`src/rtl/multimode_counter.sv`:
```
`default_nettype none
// ============================================================================
// multimode_counter - modulo counter, 4 parameter-selected moduli, deferred mode
// Revision: 1.0
// ============================================================================
module multimode_counter #(
  parameter int WIDTH = 4,
  parameter int MOD0  = 16,
  parameter int MOD1  = 10,
  parameter int MOD2  = 12,
  parameter int MOD3  = 6
) (
  input  logic             clk,
  input  logic             reset,
  input  logic             en,
  input  logic             up,
  input  logic             load,
  input  logic [WIDTH-1:0] load_val,
  input  logic [1:0]       mode,
  output logic [WIDTH-1:0] q,
  output logic [1:0]       active_mode,
  output logic             tc,
  output logic             co,
  output logic             mode_pend
);

  localparam int C_LIMIT = 2 ** WIDTH;

  if (MOD0 < 2 || MOD0 > C_LIMIT || MOD1 < 2 || MOD1 > C_LIMIT ||
      MOD2 < 2 || MOD2 > C_LIMIT || MOD3 < 2 || MOD3 > C_LIMIT) begin : g_bad_mod
    $fatal(1, "multimode_counter: every MODk must lie in 2 .. 2**WIDTH");
  end

  // Moduli are stored as M-1 so that M = 2**WIDTH still fits in WIDTH bits.
  localparam logic [WIDTH-1:0] C_MAX0 = WIDTH'(MOD0 - 1);
  localparam logic [WIDTH-1:0] C_MAX1 = WIDTH'(MOD1 - 1);
  localparam logic [WIDTH-1:0] C_MAX2 = WIDTH'(MOD2 - 1);
  localparam logic [WIDTH-1:0] C_MAX3 = WIDTH'(MOD3 - 1);
  localparam logic [WIDTH-1:0] C_ONE  = {{(WIDTH-1){1'b0}}, 1'b1};
  localparam logic [WIDTH-1:0] C_ZERO = '0;

  function automatic logic [WIDTH-1:0] max_of(input logic [1:0] sel);
    case (sel)
      2'd0:    max_of = C_MAX0;
      2'd1:    max_of = C_MAX1;
      2'd2:    max_of = C_MAX2;
      default: max_of = C_MAX3;
    endcase
  endfunction

  logic [WIDTH-1:0] count_q, count_d;
  logic [1:0]       amode_q, amode_d;
  logic [WIDTH-1:0] w_max_act;
  logic [WIDTH-1:0] w_max_req;
  logic [WIDTH-1:0] w_term;
  logic             w_tc;

  assign w_max_act = max_of(amode_q);
  assign w_max_req = max_of(mode);
  assign w_term    = up ? w_max_act : C_ZERO;
  assign w_tc      = (count_q == w_term);

  always_comb begin
    count_d = count_q;
    amode_d = amode_q;
    if (load) begin
      count_d = (load_val > w_max_req) ? w_max_req : load_val;
      amode_d = mode;
    end else if (en) begin
      if (w_tc) begin
        // Wrap start value uses the modulus of the mode taking effect now.
        count_d = up ? C_ZERO : w_max_req;
        amode_d = mode;
      end else begin
        count_d = up ? (count_q + C_ONE) : (count_q - C_ONE);
      end
    end
  end

  always_ff @(posedge clk or negedge reset) begin
    if (!reset) begin
      count_q <= '0;
      amode_q <= 2'd0;
    end else begin
      count_q <= count_d;
      amode_q <= amode_d;
    end
  end

  assign q           = count_q;
  assign active_mode = amode_q;
  assign tc          = w_tc;
  assign co          = w_tc & en;
  assign mode_pend   = (mode != amode_q);

endmodule
`default_nettype wire

```
`config.mk`:
```
export PLATFORM = ihp-sg13g2
export DESIGN_NAME = multimode_counter
export DESIGN_NICKNAME = d
export VERILOG_FILES = /design/src/rtl/multimode_counter.sv
export SDC_FILE = /design/constraint.sdc
export NUM_CORES = 1
export LEC_CHECK = 0
export BUFFER_PORTS_ARGS = -buffer_cell sg13g2_buf_2
export CAP_MARGIN = 20
export CORE_AREA = 20 20 83 86
export DETAILED_ROUTE_END_ITERATION = 7
export DIE_AREA = 0 0 103 106
export PLACE_DENSITY_LB_ADDON = 0.3
export SYNTH_ARGS = -nofsm -noshare
export SYNTH_HDL_FRONTEND = slang
export SYNTH_SLANG_ARGS = --single-unit
```
`constraint.sdc`:
```
create_clock -name clk -period 2.1 [get_ports clk]
set_input_delay 0.42 -clock clk [delete_from_list [all_inputs] [get_ports clk]]
set_output_delay 0.42 -clock clk [all_outputs]
set_load 0.02 [all_outputs]
```
==> results.toml, run 1 <==
[outcome]
status = "finished clean"

[clock_network]
clockBufferDepth = 2
clkLatencyLatePin_ns = 0.14
cts_repair_resize_count = 0
clk_pin_slew_ns = 0.04
postCtsSetupRepairBufs = 0
cts_buffers = 3
cts_hold_buf = 0
cts.sinks = 6
tritoncts = "built"
cts-root-buf = "buf_2"
htreeDepth = 1

[setup_path]
crit_arrival_ns = 1.22
endpoint_kind = "output pin"
worstPathRequired_ns = 1.68
worst_setup_path_start_kind = "input port"
worst-setup-path-type = "input port to output pin"
reg2reg_setup_slack_ns = 0.91
path_max_fanout = 8
rr_endpoint = "active_mode[0]"
critPathSlowestCell = "and4_1"
rr_worst_depth = 6
regToRegStartpoint = "q[2]"
path_buf_inv = 3
max_stage_delay_ns = 0.27
path_cells = "buf_2, buf_1, and4_1, or2_2, and2_1, buf_2"
path_delay_family = "simple AND/OR/NAND/NOR gates"
path_common_cell = "buf_2"

[synthesis]
ys_ff_latch = 6
avgSynthCellArea_um2 = 14.1
synth_fp_nets = 94
synth_cells = 83
ys_types = 28
synth_top_area_share = 0.252
synth_area_um2 = 1170
yosysTopAreaCell = "dfrbpq_1"
yosys_warnings = 1
yosys-top-cells-area = "dfrbpq_1, xnor2_1, o21ai_1, mux2_1, buf_8"
synth_seq_area_share = 0.252

[routing]
ant_nets = 0
first_pass_iters = 4
wl_metal4_um = 10
wl_per_cell_um = 24.8
vias = 651
dr.first_iter.drc_count = 27
route.layer.metal2.wl_um = 1340
routed_wl_um = 2580
wl_metal3_um = 1220
viasPerCell = 6.26
route.detailed.drc = 0

[global_routing]
grt_max_degree = 9
grtUsageTotal = 0.0354
grt_pass1_wl_um = 4190
grt_pass1_vias = 673
antenna_found_initial = 0
grt-ovfl-total = 0

[timing]
clock_skew_ns = 0.00252
min_period_ns = 1.64
finalSetupTns_ns = 0
hold_violations = 0
rsz0062_at_grt = "no"
post-route-period-util = 0.780
worst_pin_slew_ns = 0.198
setup_ws_ns = 0.462
finalMaxSlewViolations = 0
max_freq_mhz = 610
drv_fanout = 0
setup_viol = 0
slew_headroom = 0.921

[placed_design]
io_buffers = 19
numPlacedInstances = 101
gp_congestion = 0.522
hpwl_um = 2060
pre_cts_ws_ns = 0.468

[floorplanning]
start_util = 0.309
die_width_um = 103
tap_cells = 0
core_region_area_um2 = 3770
rows = 16
pin_count = 20
die_area_um2 = 10900
die_y_um = 106

[layout]
final_common_cell = "buf_2"
regArea_um2 = 294
fillers = 258
final_cell_mix = "buf_2, o21ai_1, nand2_1"
insertedDiodeCount = 0
fin_cells = 104
area_growth_pct = 11.7
nets = 117
multi_input_area_um2 = 749
drive_above_1_share = 0.260

[power_and_ir_drop]
ir_worst_vdd_mv = 3.81
power_per_cell_area_nw_per_um2 = 318
leakagePower_nw = 158

[worst_hold_path]
min_path_type = "flip-flop to flip-flop"
hp-start = "active_mode[1]"
hold_end = "active_mode[1]"
hold_depth = 1

[job]
maxCapViolCount = 0
==> layout make-up <==
| cell class | instances | area share |
|---|---|---|
| inverters | 3 | 0.0125 |
| multi-input cells | 67 | 0.575 |
| clock buffers | 3 | 0.0209 |
| repair buffers | 25 | 0.166 |
| flip-flops and latches | 6 | 0.226 |
==> per-layer routing <==
layer | share of wire | global-route usage
Metal5 | 0 | 0
Metal4 | 0.0039 | 0
Metal3 | 0.47 | 0.0576
Metal2 | 0.52 | 0.0887
==> metrics by stage <==
| stage | power (mW) | instance area (µm²) | util | hold slack (ns) |
|---|---|---|---|---|
| 4_1_cts | 0.420 | 1300 | 0.345 | 0.397 |
| 2_1_floorplan | 0.324 | 1170 | - | 0.406 |
| 6_report | 0.414 | 1300 | 0.345 | 0.387 |
| 3_3_place_gp | 0.363 | 1280 | 0.338 | 0.382 |
| 3_5_place_dp | 0.366 | 1280 | 0.338 | 0.385 |
| 5_1_grt | 0.444 | 1300 | 0.345 | 0.423 |
==> cell usage after synthesis (all sizes together) <==
cell    count
or3         2
dfrbpq      6
inv         3
nand4       1
xor2        2
a22oi       3
and2        2
a21o        1
xnor2       6
nor4        4
or2         4
and4        2
nor3        1
buf         7
a221oi      4
nor2b       4
nand2b      3
nand3b      1
nand2       7
nor2        4
mux2        4
o21ai       9
a21oi       3
==> registers in the layout, indices dropped and copies added (netlist names) <==
| name | count |
|---|---|
| active_mode | 2 |
| q | 4 |
==> cell families after synthesis <==
| group | after synthesis | synth area share |
|---|---|---|
| AND/OR/NAND/NOR | 35 | 0.299 |
| buffers and inverters | 10 | 0.106 |
| multiplexers | 4 | 0.0622 |
| AO/OA/AOI/OAI | 20 | 0.182 |
| XOR/XNOR | 8 | 0.0995 |
| flip-flops | 6 | 0.252 |
==> worst max-delay path by stage <==
stage                    from  to  slack, ns  cells past startpoint
2_1_floorplan              up  co       0.59                      5
3_3_place_gp               up  co       0.50                      6
3_5_place_dp               up  co       0.47                      6
4_1_cts                    up  co       0.45                      6
5_1_grt        active_mode[1]  co       0.38                      6
6_report                   up  co       0.46                      6
==> where the power goes <==
part	switching [mW]	internal (mW)
clock network	0.0244	0.0280
logic	0.0866	0.0802
registers	0.0162	0.179
Power figures use the tool's default switching activity.
==> run 2, diff against run 1 <==
--- a/config.mk
+++ b/config.mk
@@ -5,11 +5,12 @@
 export SDC_FILE = /design/constraint.sdc
 export NUM_CORES = 1
 export LEC_CHECK = 0
+export ABC_AREA = 1
 export BUFFER_PORTS_ARGS = -buffer_cell sg13g2_buf_2
 export CAP_MARGIN = 20
-export CORE_AREA = 20 20 83 86
+export CORE_MARGIN = 20
+export CORE_UTILIZATION = 33
 export DETAILED_ROUTE_END_ITERATION = 7
-export DIE_AREA = 0 0 103 106
 export PLACE_DENSITY_LB_ADDON = 0.3
 export SYNTH_ARGS = -nofsm -noshare
 export SYNTH_HDL_FRONTEND = slang
==> constraint.sdc (replaced) <==
create_clock -name clk -period 1.4 [get_ports clk]
set_input_delay 0.28 -clock clk [delete_from_list [all_inputs] [get_ports clk]]
set_output_delay 0.28 -clock clk [all_outputs]
set_load 0.02 [all_outputs]
==> run 2 against run 1 <==
Sequential share of layout area decreased by 2.1 points. Register-to-register slack got worse by 0.72 ns. Flip-flop and latch count unchanged. Wire length increased by 1.7%. Design area increased by 11%. Non-clock buffer count decreased by 1. Final cell count increased by 32%. Power increased by 58%. Sequential power increased by 56%. Worst setup slack got worse by 0.36 ns. Die area decreased by 4.4%. Core utilization increased by 6.6 points. Critical endpoint unchanged. Largest cell class unchanged. Largest power group unchanged.
==> results.toml, run 2 <==
[setup_path]
path_cells = "buf_2, inv_8, nand2_2, nand2_2, nor2_2, nor2b_2, nand2_2, nor2_1, buf_2"
max_stage_delay_ns = 0.13
worstPathRequired_ns = 1.12
path_max_fanout = 8
crit_arrival_ns = 1.02
critPathSlowestCell = "buf_2"
path_common_cell = "nand2_2"
worst_setup_path_start_kind = "input port"
worst-setup-path-type = "input port to output pin"
endpoint_kind = "output pin"

[routing]
viasPerCell = 5.25
route.detailed.drc = 0
dr.first_iter.drc_count = 38
route.layer.metal2.wl_um = 1340
vias = 719
ant_nets = 0
wl_per_cell_um = 19.1
first_pass_iters = 4
wl_metal4_um = 42
wl_metal3_um = 1240
routed_wl_um = 2620

[timing]
finalMaxSlewViolations = 0
rsz0062_at_grt = "no"
worst_pin_slew_ns = 0.209
hold_violations = 0
drv_fanout = 0
setup_viol = 0
min_period_ns = 1.30
whs_ns = 0.353
clock_skew_ns = 0.00264
finalSetupTns_ns = 0
post-route-period-util = 0.925
slew_headroom = 0.917
max_freq_mhz = 772

[power_and_ir_drop]
ir_worst_vdd_mv = 3.44
leakagePower_nw = 132
power_per_cell_area_nw_per_um2 = 454

[clock_network]
htreeDepth = 1
tritoncts = "built"
cts-root-buf = "buf_2"
clkLatencyLatePin_ns = 0.14
clk_pin_slew_ns = 0.03
cts.sinks = 6
cts_buffers = 3
clockBufferDepth = 2

[floorplanning]
die_y_um = 102
core_region_area_um2 = 3510
tap_cells = 0
die_area_um2 = 10400
pin_count = 20
die_width_um = 102
start_util = 0.363
rows = 15

[synthesis]
synth_top_area_share = 0.230
yosysMostFrequentCell = "nand2_1"
yosys_warnings = 1
yosys-top-cells-count = "nand2_1, nor2_1, inv_1, xnor2_1"
synth_seq_area_share = 0.230
ys.flop_type = "dfrbpq_1"
ys_types = 21
ys_ff_latch = 6
yosysTopAreaCell = "dfrbpq_1"
yosys-top-cells-area = "dfrbpq_1, nand2_1, xnor2_1, nor2_1, inv_1"
synth_fp_nets = 124
synth_area_um2 = 1280
avgSynthCellArea_um2 = 11.3
synth_cells = 113

[worst_hold_path]
min_path_type = "flip-flop to flip-flop"

[layout]
fillers = 245
multi_input_area_um2 = 827
insertedDiodeCount = 0
drive_above_1_share = 0.234
final_cell_mix = "nand2_1, buf_2, nor2_1"
final_common_cell = "nand2_1"
regArea_um2 = 296
largest_reg_flops = 4
area_growth_pct = 13.1
nets = 150

[global_routing]
grt_pass1_vias = 756
grt-ovfl-total = 0
grt_pass1_wl_um = 4500
antenna_found_initial = 0
grtUsageTotal = 0.0373
grt_max_degree = 9

[outcome]
status = "finished clean"

[placed_design]
gp_congestion = 0.498
hpwl_um = 2210
io_buffers = 19

[job]
maxCapViolCount = 0
## run 2: final timing paths
| kind | startpoint | endpoint | slack [ns] | depth (start not counted) |
|---|---|---|---|---|
| max reg2reg | active_mode[1] | active_mode[0] | 0.19 | 9 |
| min in group asynchronous | reset | active_mode[0] | 0.36 | 1 |
| min reg2reg | q[3] | q[3] | 0.35 | 2 |
| max | up | co | 0.10 | 9 |
| min | q[3] | q[3] | 0.35 | 2 |
| max in group asynchronous | reset | q[3] | 1.01 | 1 |
## run 2: cells by family after synthesis
family	count (synthesis)	share of synthesized area
buf+inv	16	0.124
mux	1	0.0142
compound gates	12	0.0896
xor+xnor	10	0.114
flops	6	0.230
simple gates	68	0.428
## run 2: per-layer routing
layer	share of wire	up-vias	GRT usage
Metal5	0	-	0
Metal4	0.016	0	0
Metal3	0.47	12	0.0598
Metal2	0.51	304	0.0938
Metal1	-	403	-
## run 2: final cells by class
cell class	instances	share of cell area
flip-flops and latches	6	0.205
multi-input cells	91	0.574
clock buffers	3	0.0189
inverters	13	0.0579
repair buffers	24	0.145
## run 2: worst max-delay path: cells and delay by family
kind / cells / cell delay, ns
and+or+nand+nor: 6 / 0.45
buffers and inverters: 3 / 0.29
## run 2: where the power goes
part           internal, mW  switching [mW]  total, mW
Clock                0.0419          0.0341     0.0761
Sequential            0.269          0.0348      0.304
Combinational         0.121           0.154      0.276
Total                 0.432           0.223      0.655
## run 2: through the flow
step	util	setup slack, ns	power (mW)	cell area (µm²)	instances
finish	0.411	0.105	0.655	1440	137
global route	0.411	0.0172	0.706	1440	137
CTS	0.401	0.00807	0.653	1410	133
detailed placement	0.393	0.0976	0.575	1380	130
global placement	0.393	0.106	0.573	1380	130
floorplan	-	0.252	0.496	1280	113
## run 2: timing repair
item	CTS	global route
setup buffers	0	4
resized for setup	0	2
hold buffers	0	0
setup endpoints to repair	0	2
==> run 3, diff against run 2 <==
--- a/config.mk
+++ b/config.mk
@@ -5,12 +5,11 @@
 export SDC_FILE = /design/constraint.sdc
 export NUM_CORES = 1
 export LEC_CHECK = 0
-export ABC_AREA = 1
 export BUFFER_PORTS_ARGS = -buffer_cell sg13g2_buf_2
-export CAP_MARGIN = 20
-export CORE_MARGIN = 20
-export CORE_UTILIZATION = 33
+export CAP_MARGIN = 30
+export CORE_AREA = 20 20 83 86
 export DETAILED_ROUTE_END_ITERATION = 7
+export DIE_AREA = 0 0 103 106
 export PLACE_DENSITY_LB_ADDON = 0.3
 export SYNTH_ARGS = -nofsm -noshare
 export SYNTH_HDL_FRONTEND = slang
==> run 3 against run 2 <==
Register-to-register slack got worse by 0.03 ns. Sequential power decreased by 3%. Sequential share of layout area increased by 1.8 points. Critical path type is now flip-flop to output pin. Highest routed layer unchanged.
==> results.toml, run 3 (synthesized netlist as in run 1, its figures left out) <==
[setup_path]
worst_setup_path_start_kind = "flip-flop"
worstPathRequired_ns = 1.12
crit_cells = 6
path_cells = "xnor2_1, mux2_1, and4_1, or2_2, and2_1, buf_2"
path_delay_family = "simple AND/OR/NAND/NOR gates"
worst-setup-path-type = "flip-flop to output pin"
path_buf_inv = 1
rr_worst_depth = 7
crit_arrival_ns = 1.06
max_stage_delay_ns = 0.20
critPathSlowestCell = "dfrbpq_2"
endpoint_kind = "output pin"
path_max_fanout = 3

[placed_design]
pre_cts_ws_ns = 0.0993
io_buffers = 19
hpwl_um = 2050
numPlacedInstances = 105
gp_congestion = 0.523

[routing]
wl_metal4_um = 17
dr.first_iter.drc_count = 33
vias = 644
routed.top_layer = "Metal4"
wl_per_cell_um = 23.3
wl_metal3_um = 1220
first_pass_iters = 4
ant_nets = 0
route.detailed.drc = 0
routed_wl_um = 2540
route.layer.metal2.wl_um = 1300
viasPerCell = 5.91

[layout]
final_cell_mix = "buf_2, buf_1, o21ai_1"
largest_reg_flops = 4
nets = 122
final_common_cell = "buf_2"
insertedDiodeCount = 0
final_util = 0.356
area_growth_pct = 15.2
fin_cells = 109
drive_above_1_share = 0.275

[timing]
post-route-period-util = 0.959
max_freq_mhz = 744
worst_pin_slew_ns = 0.168
setup_ws_ns = 0.0568
rsz0062_at_grt = "yes"
hold_violations = 0
slew_headroom = 0.933
finalMaxSlewViolations = 0
whs_ns = 0.309
clock_skew_ns = 0.00275
drv_fanout = 0
setup_viol = 0
min_period_ns = 1.34

[floorplanning]
tap_cells = 0
core_region_area_um2 = 3770
rows = 16
die_width_um = 103
start_util = 0.309
die_y_um = 106
pin_count = 20
die_area_um2 = 10900

[clock_network]
htreeDepth = 1
cts_hold_buf = 0
cts.sinks = 6
cts_buffers = 3
clockBufferDepth = 2
clkLatencyLatePin_ns = 0.15
tritoncts = "built"
clk_pin_slew_ns = 0.04
cts-root-buf = "buf_2"

[worst_hold_path]
min_path_type = "input port to flip-flop"
hold_depth = 2

[global_routing]
grt_pass1_vias = 660
antenna_found_initial = 0
grtUsageTotal = 0.0332
grt_max_degree = 9
grt-ovfl-total = 0
grt_pass1_wl_um = 4000

[outcome]
status = "finished clean"

[power_and_ir_drop]
leakagePower_nw = 154
power_per_cell_area_nw_per_um2 = 473
ir_worst_vdd_mv = 0.971

[job]
maxCapViolCount = 0
[run 3: what timing repair did]
action	in CTS	in global routing
endpoints found under the setup margin	0	1
setup buffers	0	1
gates resized for setup	0	3
[run 3: layer usage]
metal   vias up  GRT usage
Metal2      285     0.0832
Metal3        9     0.0540
Metal1      350          -
Metal5        -          0
Metal4        0          0
[run 3: worst register-to-register path, stage delays in order, from the launching register on]
cell	delay, ns
dfrbpq_2	0.20
xnor2_1	0.10
mux2_1	0.18
and4_1	0.11
buf_1	0.07
buf_1	0.11
o21ai_1	0.17
mux2_1	0.19
[run 3: final cells by class]
type / count / area [µm²]
fill: 271 / 2430
multi-input combinational: 67 / 749
sequential: 6 / 299
timing repair buffer: 30 / 252
clock buffer: 3 / 27.2
inverter: 3 / 16.3
[run 3: worst paths after layout]
| kind | startpoint | to | slack (ns) |
|---|---|---|---|
| max | q[2] | co | 0.06 |
| min | load | q[3] | 0.31 |
| max reg2reg | active_mode[1] | active_mode[0] | 0.16 |
| min reg2reg | active_mode[1] | active_mode[1] | 0.45 |
| max in group asynchronous | reset | q[3] | 1.02 |
| min in group asynchronous | reset | active_mode[1] | 0.36 |
[run 3: where the power goes]
part | switching, mW | internal (mW) | total, mW
clock | 0.0389 | 0.0421 | 0.0811
combinational | 0.134 | 0.126 | 0.261
sequential | 0.0220 | 0.272 | 0.294
[run 3: stage by stage]
stage	TNS (ns)	power (mW)	cell area, µm²
after floorplan	0	0.486	1170
after global placement	0	0.554	1300
after detailed placement	0	0.554	1300
after CTS	0	0.636	1330
after global routing	-0.0240	0.680	1340
final	0	0.636	1340
